File: config.mk
export PLATFORM = ihp-sg13g2
export DESIGN_NAME = mem_port_arbiter_flat
export DESIGN_NICKNAME = d
export VERILOG_FILES = /design/src/rtl/mem_port_arbiter_if.sv /design/src/rtl/mem_port_arbiter.sv /design/src/flat_wrapper.sv
export SDC_FILE = /design/constraint.sdc
export NUM_CORES = 1
export LEC_CHECK = 0
export BUFFER_PORTS_ARGS = -buffer_cell sg13g2_buf_4
export CAP_MARGIN = 10
export CORE_MARGIN = 25
export CORE_UTILIZATION = 35
export CTS_CLUSTER_DIAMETER = 40
export CTS_CLUSTER_SIZE = 7
export DETAILED_ROUTE_END_ITERATION = 6
export PLACE_DENSITY = 0.58
export SLEW_MARGIN = 10
export SYNTH_ARGS = -nofsm -noshare
export SYNTH_HDL_FRONTEND = slang
export SYNTH_SLANG_ARGS = --single-unit
File: constraint.sdc
create_clock -name clk -period 3.1 [get_ports clk]
set_clock_uncertainty 0.05 [all_clocks]
set_input_delay 0 -clock clk [delete_from_list [all_inputs] [get_ports clk]]
set_output_delay 0 -clock clk [all_outputs]
set_load 0.02 [all_outputs]
File: src/rtl/mem_port_arbiter_if.sv
// Bundles both master ports and the memory-side bus of the data-memory arbiter.
// The slave modport is the arbiter's view; the master modport is the masters plus memory.
`timescale 1ns/1ps
interface mem_port_arbiter_if;
    logic        m0_req;
    logic        m0_we;
    logic [31:0] m0_addr;
    logic [31:0] m0_wdata;
    logic        m0_ack;
    logic        m0_err;
    logic [31:0] m0_rdata;

    logic        m1_req;
    logic        m1_we;
    logic [31:0] m1_addr;
    logic [31:0] m1_wdata;
    logic        m1_ack;
    logic        m1_err;
    logic [31:0] m1_rdata;

    logic [31:0] mem_address;
    logic        mem_write_wire;
    logic        mem_read_wire;
    logic [31:0] mem_write_data;
    logic [31:0] mem_read_data;
    logic        busy;

    modport slave (
        input  m0_req, m0_we, m0_addr, m0_wdata,
        output m0_ack, m0_err, m0_rdata,
        input  m1_req, m1_we, m1_addr, m1_wdata,
        output m1_ack, m1_err, m1_rdata,
        output mem_address, mem_write_wire, mem_read_wire, mem_write_data,
        input  mem_read_data,
        output busy
    );

    modport master (
        output m0_req, m0_we, m0_addr, m0_wdata,
        input  m0_ack, m0_err, m0_rdata,
        output m1_req, m1_we, m1_addr, m1_wdata,
        input  m1_ack, m1_err, m1_rdata,
        input  mem_address, mem_write_wire, mem_read_wire, mem_write_data,
        output mem_read_data,
        input  busy
    );
endinterface

File: src/rtl/mem_port_arbiter.sv
// Two-port data-memory arbiter; ack 1/2/3 cycles after grant (error/write/read), one access in flight.
// Losers hold req until ack; MEM_ARB_RR_EN selects round-robin instead of fixed priority + starvation guard.
`timescale 1ns/1ps
module mem_port_arbiter #(
    parameter int unsigned ADDR_LIMIT   = 1048576,
    parameter int unsigned STARVE_LIMIT = 4
) (
    input  logic              clk,
    input  logic              rst_n,
    mem_port_arbiter_if.slave bus
);

    typedef enum logic [1:0] {
        IDLE    = 2'd0,
        ISSUE   = 2'd1,
        CAPTURE = 2'd2,
        RESP    = 2'd3
    } state_t;

    state_t            r_state;
    logic [31:0]       r_addr;
    logic [31:0]       r_wdata;
    logic              r_we;
    logic              r_port;
    logic [1:0]        r_ack;
    logic [1:0]        r_err;
    logic [1:0][31:0]  r_rdata;
    logic [31:0]       r_mem_address;
    logic [31:0]       r_mem_write_data;
    logic              r_mem_write;
    logic              r_mem_read;
    logic              r_busy;

    logic              w_any_req;
    logic              w_pick1;
    logic [31:0]       w_sel_addr;
    logic [31:0]       w_sel_wdata;
    logic              w_sel_we;
    logic              w_sel_oor;

`ifdef MEM_ARB_RR_EN
    // Pointer names the port granted last; a tie goes to the other one.
    logic              r_rr_ptr;
    assign w_pick1 = bus.m1_req && (!bus.m0_req || !r_rr_ptr);
`else
    logic [3:0]        r_starve_cnt;
    assign w_pick1 = bus.m1_req && (!bus.m0_req || (r_starve_cnt == 4'(STARVE_LIMIT)));
`endif

    assign w_any_req   = bus.m0_req | bus.m1_req;
    assign w_sel_addr  = w_pick1 ? bus.m1_addr  : bus.m0_addr;
    assign w_sel_wdata = w_pick1 ? bus.m1_wdata : bus.m0_wdata;
    assign w_sel_we    = w_pick1 ? bus.m1_we    : bus.m0_we;
    assign w_sel_oor   = (w_sel_addr > ADDR_LIMIT);

    always_ff @(posedge clk or negedge rst_n) begin
        if (!rst_n) begin
            r_state          <= IDLE;
            r_addr           <= '0;
            r_wdata          <= '0;
            r_we             <= 1'b0;
            r_port           <= 1'b0;
            r_ack            <= '0;
            r_err            <= '0;
            r_rdata          <= '0;
            r_mem_address    <= '0;
            r_mem_write_data <= '0;
            r_mem_write      <= 1'b0;
            r_mem_read       <= 1'b0;
            r_busy           <= 1'b0;
`ifdef MEM_ARB_RR_EN
            r_rr_ptr         <= 1'b1;
`else
            r_starve_cnt     <= '0;
`endif
        end else begin
            case (r_state)
                IDLE: begin
`ifndef MEM_ARB_RR_EN
                    // Counts port-0 wins only while port 1 is actually waiting.
                    if (!bus.m1_req || w_pick1) begin
                        r_starve_cnt <= '0;
                    end else begin
                        r_starve_cnt <= r_starve_cnt + 4'd1;
                    end
`endif
                    if (w_any_req) begin
                        r_port  <= w_pick1;
                        r_addr  <= w_sel_addr;
                        r_we    <= w_sel_we;
                        r_wdata <= w_sel_wdata;
                        r_busy  <= 1'b1;
`ifdef MEM_ARB_RR_EN
                        r_rr_ptr <= w_pick1;
`endif
                        if (w_sel_oor) begin
                            r_state          <= RESP;
                            r_ack[w_pick1]   <= 1'b1;
                            r_err[w_pick1]   <= 1'b1;
                            r_rdata[w_pick1] <= '0;
                        end else begin
                            r_state          <= ISSUE;
                            r_mem_address    <= w_sel_addr;
                            r_mem_write      <= w_sel_we;
                            r_mem_read       <= !w_sel_we;
                            r_mem_write_data <= w_sel_we ? w_sel_wdata : 32'h0;
                        end
                    end
                end

                ISSUE: begin
                    r_mem_write      <= 1'b0;
                    r_mem_read       <= 1'b0;
                    r_mem_write_data <= '0;
                    if (r_we) begin
                        r_state       <= RESP;
                        r_ack[r_port] <= 1'b1;
                    end else begin
                        r_state <= CAPTURE;
                    end
                end

                CAPTURE: begin
                    // Memory registered its read at the ISSUE->CAPTURE edge.
                    r_rdata[r_port] <= bus.mem_read_data;
                    r_ack[r_port]   <= 1'b1;
                    r_state         <= RESP;
                end

                RESP: begin
                    r_ack   <= '0;
                    r_err   <= '0;
                    r_busy  <= 1'b0;
                    r_state <= IDLE;
                end

                default: begin
                    r_state <= IDLE;
                end
            endcase
        end
    end

    assign bus.m0_ack         = r_ack[0];
    assign bus.m1_ack         = r_ack[1];
    assign bus.m0_err         = r_err[0];
    assign bus.m1_err         = r_err[1];
    assign bus.m0_rdata       = r_rdata[0];
    assign bus.m1_rdata       = r_rdata[1];
    assign bus.mem_address    = r_mem_address;
    assign bus.mem_write_data = r_mem_write_data;
    assign bus.mem_write_wire = r_mem_write;
    assign bus.mem_read_wire  = r_mem_read;
    assign bus.busy           = r_busy;

endmodule

File: src/flat_wrapper.sv
// flat-port wrapper written by rule: the top's interface ports become plain ports
module mem_port_arbiter_flat 
#(
    parameter int unsigned ADDR_LIMIT   = 1048576,
    parameter int unsigned STARVE_LIMIT = 4
)
  (clk, rst_n, bus_m0_req, bus_m0_we, bus_m0_addr, bus_m0_wdata, bus_m0_ack, bus_m0_err, bus_m0_rdata, bus_m1_req, bus_m1_we, bus_m1_addr, bus_m1_wdata, bus_m1_ack, bus_m1_err, bus_m1_rdata, bus_mem_address, bus_mem_write_wire, bus_mem_read_wire, bus_mem_write_data, bus_mem_read_data, bus_busy);
  mem_port_arbiter_if bus_i ();
  input  logic clk;
  input  logic rst_n;
  input wire logic [$bits(bus_i.m0_req)-1:0] bus_m0_req;
  input wire logic [$bits(bus_i.m0_we)-1:0] bus_m0_we;
  input wire logic [$bits(bus_i.m0_addr)-1:0] bus_m0_addr;
  input wire logic [$bits(bus_i.m0_wdata)-1:0] bus_m0_wdata;
  output wire logic [$bits(bus_i.m0_ack)-1:0] bus_m0_ack;
  output wire logic [$bits(bus_i.m0_err)-1:0] bus_m0_err;
  output wire logic [$bits(bus_i.m0_rdata)-1:0] bus_m0_rdata;
  input wire logic [$bits(bus_i.m1_req)-1:0] bus_m1_req;
  input wire logic [$bits(bus_i.m1_we)-1:0] bus_m1_we;
  input wire logic [$bits(bus_i.m1_addr)-1:0] bus_m1_addr;
  input wire logic [$bits(bus_i.m1_wdata)-1:0] bus_m1_wdata;
  output wire logic [$bits(bus_i.m1_ack)-1:0] bus_m1_ack;
  output wire logic [$bits(bus_i.m1_err)-1:0] bus_m1_err;
  output wire logic [$bits(bus_i.m1_rdata)-1:0] bus_m1_rdata;
  output wire logic [$bits(bus_i.mem_address)-1:0] bus_mem_address;
  output wire logic [$bits(bus_i.mem_write_wire)-1:0] bus_mem_write_wire;
  output wire logic [$bits(bus_i.mem_read_wire)-1:0] bus_mem_read_wire;
  output wire logic [$bits(bus_i.mem_write_data)-1:0] bus_mem_write_data;
  input wire logic [$bits(bus_i.mem_read_data)-1:0] bus_mem_read_data;
  output wire logic [$bits(bus_i.busy)-1:0] bus_busy;
  assign bus_i.m0_req = bus_m0_req;
  assign bus_i.m0_we = bus_m0_we;
  assign bus_i.m0_addr = bus_m0_addr;
  assign bus_i.m0_wdata = bus_m0_wdata;
  assign bus_m0_ack = bus_i.m0_ack;
  assign bus_m0_err = bus_i.m0_err;
  assign bus_m0_rdata = bus_i.m0_rdata;
  assign bus_i.m1_req = bus_m1_req;
  assign bus_i.m1_we = bus_m1_we;
  assign bus_i.m1_addr = bus_m1_addr;
  assign bus_i.m1_wdata = bus_m1_wdata;
  assign bus_m1_ack = bus_i.m1_ack;
  assign bus_m1_err = bus_i.m1_err;
  assign bus_m1_rdata = bus_i.m1_rdata;
  assign bus_mem_address = bus_i.mem_address;
  assign bus_mem_write_wire = bus_i.mem_write_wire;
  assign bus_mem_read_wire = bus_i.mem_read_wire;
  assign bus_mem_write_data = bus_i.mem_write_data;
  assign bus_i.mem_read_data = bus_mem_read_data;
  assign bus_busy = bus_i.busy;
  mem_port_arbiter #(.ADDR_LIMIT(ADDR_LIMIT), .STARVE_LIMIT(STARVE_LIMIT)) u_core (.clk(clk), .rst_n(rst_n), .bus(bus_i));
endmodule
==> results of run 1 <==
==> cell type report <==
type | instances | area (um^2)
clock buffers | 49 | 1504
flip-flops and latches | 143 | 7005
fillers | 1775 | 13960
clock inverters | 15 | 81.65
repair buffers | 537 | 7408
multi-input cells | 510 | 5126
inverters | 6 | 34.47
==> power by group through the flow <==
stage                     clock (W)  sequential [W]  combinational (W)
after floorplan                   0         0.00361           0.000822
after global placement            0         0.00342            0.00202
after detailed placement          0         0.00342            0.00203
after CTS                   0.00224         0.00340            0.00223
after global routing        0.00234         0.00344            0.00241
final                       0.00222         0.00340            0.00220
==> sequential cells by signal, summed over array words and instances, names as in the netlist <==
register                   cells
u_core.bus.mem_write_wire      1
u_core.r_starve_cnt            4
u_core.r_we                    1
u_core.bus.mem_address        32
u_core.bus.m0_rdata           32
u_core.bus.mem_read_wire       1
u_core.bus.m1_rdata           32
u_core.r_state                 2
u_core.r_err                   2
u_core.bus.busy                1
u_core.r_ack                   2
u_core.r_port                  1
u_core.bus.mem_write_data     32
==> logic make-up (layout without fill, tap and decap cells) <==
group / after synthesis / in the layout / share of synthesized area
AOI/OAI and AO/OA: 97 / 97 / 0.07216
buffers and inverters: 58 / 607 / 0.04075
DFF: 143 / 143 / 0.5540
muxes: 76 / 76 / 0.1090
and+or+nand+nor: 337 / 337 / 0.2241
==> metrics by stage <==
stage	power, W	hold slack (ns)	instance area, um^2
2_1_floorplan	0.004436	0.04701	12650
3_3_place_gp	0.005437	0.1390	17170
3_5_place_dp	0.005448	0.1381	17170
4_1_cts	0.007877	0.005169	21160
5_1_grt	0.008196	0.05452	21160
6_report	0.007823	0.03664	21160
==> what timing repair did <==
action,CTS,global route
endpoints found under the setup margin,0,0
hold buffers,147,0
setup buffers,0,0
endpoints found under the hold margin,138,0
==> synth_stat cells, drive strengths merged <==
master and count:
nor2 137, a21oi 9, inv 6, and2 34
or3 1, a21o 5, a22oi 4, nor4 14
or2 3, mux2 76, nor3 72, dfrbpq 143
o21ai 79, nand2b 1, nand3 8, nor2b 12
buf 52, nand2 54, and3 1
==> worst min-delay path, stage by stage <==
cell	delay, ns
buf_4	0.07
nand3_1	0.12
nand2_1	0.09
or3_1	0.09
a22oi_1	0.05
==> final timing paths <==
path | from | endpoint | slack (ns) | cells after the start
setup / recovery | u_core.r_starve_cnt[2] | u_core.bus.mem_write_data[24] | 0.74 | 10
hold / removal | bus_m1_we | u_core.bus.mem_read_wire | 0.04 | 5
setup reg to reg | u_core.r_starve_cnt[2] | u_core.bus.mem_write_data[24] | 0.74 | 10
hold reg to reg | u_core.bus.mem_address[21] | u_core.bus.mem_address[21] | 0.23 | 1
max in group asynchronous | rst_n | u_core.bus.m0_rdata[14] | 1.97 | 6
min in group asynchronous | rst_n | u_core.bus.m1_rdata[27] | 0.32 | 3
==> layer usage <==
layer   up-vias  GRT usage  routed length (um)
Metal1     3620          -                   -
Metal2     3205     0.2154               20600
Metal3       84     0.1436               17700
Metal4        2  0.0006748                 428
Metal5        -          0                  17
==> placed cells by master (no fill, tap or decap), types with 2 or more instances in the layout <==
cell type / n
nand3_1: 8
nor2_1: 135
buf_8: 33
a22oi_1: 4
nor4_1: 8
a21oi_1: 8
o21ai_1: 79
buf_1: 90
or2_1: 3
a21o_1: 4
nor2b_1: 11
inv_1: 20
mux2_1: 76
dfrbpq_1: 143
nor3_2: 2
and2_1: 34
dlygate4sd3_1: 147
nand2_1: 54
nor2_2: 2
buf_16: 16
nor4_2: 6
buf_4: 300
nor3_1: 70
==> reports/qor.yml, run 1 <==
die:
  fp.coreArea_um2: 35120
  rows: 49
  io_pins: 301
  taps: 0
  die_h_um: 240.1
  die_w_um: 240.1
  dieArea_um2: 57640
  start_util: 0.3601
global_routing:
  grtUsageTotal: 0.08807
  grt_pass1_wl_um: 57410
  antenna_found_initial: 0
  grt_pass1_vias: 7677
  grt_max_degree: 17
  grt.overflow.total: 0
clock_tree:
  clk_latency_ns: 0.37
  clk_transition_reported_paths_ns: 0.03
  cts_root_buf: "buf_8"
  max-clock-path-buffers: 3
  h-tree-depth: 5
  cts_buffers: 49
  cts-resized-gates: 0
  cts_sinks: 143
  cts_tree: "done"
synth:
  ys_ff_latch: 143
  yosys_warnings: 1
  synth_cells: 711
  synth_fp_nets: 877
  synth_largest_area_cell: "dfrbpq_1"
  syn_area_um2: 12650
  synth_top_cells_by_area: "dfrbpq_1, mux2_1, nor2_1, o21ai_1, nor3_1"
  ys_seq_area_frac: 0.5540
  synthDominantCellAreaShare: 0.5540
  synth_area_per_cell_um2: 17.79
  yosysUniqueCellTypes: 29
sta:
  tightest_slew_ns: 0.3391
  setup_slack_ns: 0.7439
  maxSlewViolCount: 0
  setup_tns_ns: 0
  fin_crit_sh: 0.7600
  fmax_mhz: 424.4
  setup_viol: 0
  rsz0062_at_grt: "false"
  drv_fanout: 1
  slew_headroom: 0.8648
  final-hold-violation-count: 0
  period_needed_ns: 2.356
placed_design:
  gp_congestion: 0.6021
  place_ws_ns: 1.228
  post-place-cells: 1049
  port_buffers: 300
  hpwl_um: 30530
setup_path:
  crit_required_ns: 3.29
  critPathArrivalTime_ns: 2.54
  cp_top_family: "buffers and inverters"
  endpoint_kind: "flop"
  cp_max_fo: 8
  path_cells: "nor2b_2, a21o_2, nand2_1, buf_1, buf_1, mux2_1, dlygate4sd3_1, nand2_1, dlygate4sd3_1, o21ai_1"
  crit_path_max_incr_delay_ns: 0.39
  start_kind: "flop"
  cp_slowest_cell: "dlygate4sd3_1"
  crit_type: "flop to flop"
  crit_buf_inv: 4
routing:
  post_drt_wl_per_cell_um: 30.76
  drtAntennaViolNets: 0
  viasPerCell: 5.485
  vias: 6911
  firstDrtPassIters: 4
  post-route-drc-count: 0
  routed_wl_um: 38750
  drtIter0Drc: 333
power_and_ir_drop:
  power.internal_w: 0.005848
  irDropWorstVdd_mv: 8.915
  p_switching_w: 0.001974
  p_clk_frac: 0.284
  powerDensity_nw_per_um2: 369.7
  comb_power_share: 0.282
  p_sw_frac: 0.2524
  leakage_nw: 1090
  power.share.sequential: 0.435
outcome:
  outcome: "complete, but fails checks"
  failed_checks: "max-fanout violations"
hold_path:
  min_path_type: "primary input to flop"
final_layout:
  final_nets: 1413
  syn2layout_area_growth_pct: 67.32
  drive_above_1_share: 0.2881
  fin_cells: 1260
  utilization: 0.6025
  antenna_cells: 0
run:
  maxCapViolations: 0
No activity file was read; power rests on OpenSTA's default activity.
==> run 2, diff against run 1 <==
==> constraint.sdc (replaced) <==
create_clock -name clk -period 2.3 [get_ports clk]
set_clock_uncertainty 0.05 [all_clocks]
set_input_delay 0 -clock clk [delete_from_list [all_inputs] [get_ports clk]]
set_output_delay 0 -clock clk [all_outputs]
set_load 0.02 [all_outputs]
==> reports/qor.yml, run 2 (same netlist as run 1, synthesis figures left out) <==
placed_design:
  place_ws_ns: 0.5086  # was 1.228 ns
  hpwl_um: 30000  # was 30530 um
  port_buffers: 300  # unchanged
  gp_congestion: 0.5946  # was 0.6021
setup_path:
  crit_buf_inv: 4  # unchanged
  crit_required_ns: 2.50  # was 3.29 ns
  cp_top_family: "buffers and inverters"  # unchanged
  cp_max_fo: 8  # unchanged
  critPathArrivalTime_ns: 2.29  # was 2.54 ns
  start_kind: "flop"  # unchanged
  cp_slowest_cell: "dlygate4sd3_1"  # unchanged
  crit_type: "flop to flop"  # unchanged
  path_cells: "nor2_2, a21o_2, nand2_1, buf_2, buf_1, buf_1, mux2_1, dlygate4sd3_1, mux2_1"  # was nor2b_2, a21o_2, nand2_1, buf_1, buf_1, mux2_1, dlygate4sd3_1, nand2_1, dlygate4sd3_1, o21ai_1
  crit_path_max_incr_delay_ns: 0.38  # was 0.39 ns
  endpoint_kind: "flop"  # unchanged
final_layout:
  antenna_cells: 0  # unchanged
  mostFrequentLayoutCells: "buf_4, dlygate4sd3_1, dfrbpq_1, nor2_1, buf_1"  # unchanged
  layout_commonest_cell: "buf_4"  # unchanged
  final_nets: 1409  # was 1413
  syn2layout_area_growth_pct: 66.94  # was 67.32%
  drive_above_1_share: 0.2930  # was 0.2881
global_routing:
  grt_pass1_vias: 7584  # was 7677
  antenna_found_initial: 0  # unchanged
  grt.overflow.total: 0  # unchanged
  grt_max_degree: 17  # unchanged
  grtUsageTotal: 0.08759  # was 0.08807
  grt_pass1_wl_um: 56760  # was 57410 um
clock_tree:
  cts_root_buf: "buf_8"  # unchanged
  cts-resized-gates: 0  # unchanged
  cts_tree: "done"  # unchanged
  clk_transition_reported_paths_ns: 0.03  # about the same
  max-clock-path-buffers: 3  # unchanged
  h-tree-depth: 5  # unchanged
  cts_sinks: 143  # unchanged
  clk_latency_ns: 0.37  # about the same
  cts_buffers: 49  # unchanged
die:
  taps: 0  # unchanged
  start_util: 0.3601  # unchanged
  die_w_um: 240.1  # unchanged
  fp.coreArea_um2: 35120  # unchanged
  die_h_um: 240.1  # unchanged
  rows: 49  # unchanged
  io_pins: 301  # unchanged
  dieArea_um2: 57640  # unchanged
routing:
  routed_wl_um: 38410  # was 38750 um
  post_drt_wl_per_cell_um: 30.58  # was 30.76 um
  post-route-drc-count: 0  # unchanged
  vias: 6866  # was 6911
  drtIter0Drc: 293  # was 333
  viasPerCell: 5.467  # was 5.485
  drtAntennaViolNets: 0  # unchanged
  firstDrtPassIters: 4  # unchanged
outcome:
  outcome: "complete, but fails checks"  # unchanged
  failed_checks: "max-fanout violations"  # unchanged
power_and_ir_drop:
  powerDensity_nw_per_um2: 497.9  # was 369.7 nW/um^2
  irDropWorstVdd_mv: 12.41  # was 8.915 mV
  leakage_nw: 1088  # was 1090 nW
sta:
  rsz0062_at_grt: "false"  # unchanged
  period_needed_ns: 2.087  # was 2.356 ns
  final-hold-violation-count: 0  # unchanged
  setup_slack_ns: 0.2126  # was 0.7439 ns
  fmax_mhz: 479.1  # was 424.4 MHz
  fin_crit_sh: 0.9076  # was 0.7600
  slew_headroom: 0.8484  # was 0.8648
  setup_tns_ns: 0  # unchanged
  maxSlewViolCount: 0  # unchanged
  drv_fanout: 1  # unchanged
  setup_viol: 0  # unchanged
  tightest_slew_ns: 0.3802  # was 0.3391 ns
run:
  maxCapViolations: 0  # unchanged
hold_path:
  min_path_type: "primary input to flop"  # unchanged
==> run 2: cell types whose count changed in the layout (fill, tap and decap cells not counted), sizes merged <==
| cell | previous run | this run |
|---|---|---|
| dlygate4sd3 | 147 | 144 |
| buf | 439 | 438 |
==> run 2: area by class of cell <==
cell class	count	area [um^2]
repair buffers	533	7361
flip-flops and latches	143	7005
clock buffers	49	1504
fillers	1799	14010
multi-input cells	510	5126
clock inverters	15	81.65
inverters	6	34.47
==> run 2: per-stage QoR <==
step | area [um^2] | instances | utilization | total power [W] | hold WS (ns)
floorplan | 12650 | 711 | - | 0.005978 | 0.04701
global placement | 17180 | 1048 | 0.4891 | 0.007325 | 0.1385
detailed placement | 17180 | 1048 | 0.4891 | 0.007342 | 0.1406
CTS | 21110 | 1256 | 0.6012 | 0.01059 | 0.09064
global route | 21110 | 1256 | 0.6012 | 0.01101 | 0.1173
finish | 21110 | 1256 | 0.6012 | 0.01051 | 0.1181
==> run 2: repair_timing <==
action / in CTS / in global routing
hold buffers: 144 / 0
endpoints found under the hold margin: 133 / 0
setup buffers: 0 / 0
==> run 2: metal layers <==
metal / wire (um) / up-vias / global-route usage / share of wire
Metal5: 0 / - / 0 / 0
Metal4: 596 / 0 / 0.0005998 / 0.016
Metal3: 17510 / 88 / 0.1424 / 0.46
Metal2: 20300 / 3161 / 0.2148 / 0.53
Metal1: - / 3617 / - / -
==> run 2: worst min-delay path, cell delays in order <==
cell,delay (ns)
buf_4,0.06
o21ai_1,0.08
a22oi_1,0.08
buf_1,0.13
o21ai_1,0.10
o21ai_1,0.04
==> run 2: path summary, 6_finish.rpt <==
check	from	endpoint	slack [ns]	cells after the start
min in group asynchronous	rst_n	u_core.bus.m0_rdata[24]	0.34	3
worst min-delay path	bus_m1_addr[20]	u_core.bus.mem_write_data[19]	0.12	6
worst max-delay path	u_core.r_starve_cnt[0]	u_core.bus.mem_address[1]	0.21	9
max in group asynchronous	rst_n	u_core.r_starve_cnt[3]	1.28	5
worst max register to register	u_core.r_starve_cnt[0]	u_core.bus.mem_address[1]	0.21	9
worst min register to register	u_core.bus.mem_address[31]	u_core.bus.mem_address[31]	0.23	1
==> run 2: power by group <==
part / switching, W / internal (W)
Clock: 0.000901 / 0.00208
Sequential: 0.000258 / 0.00432
Combinational: 0.00148 / 0.00148
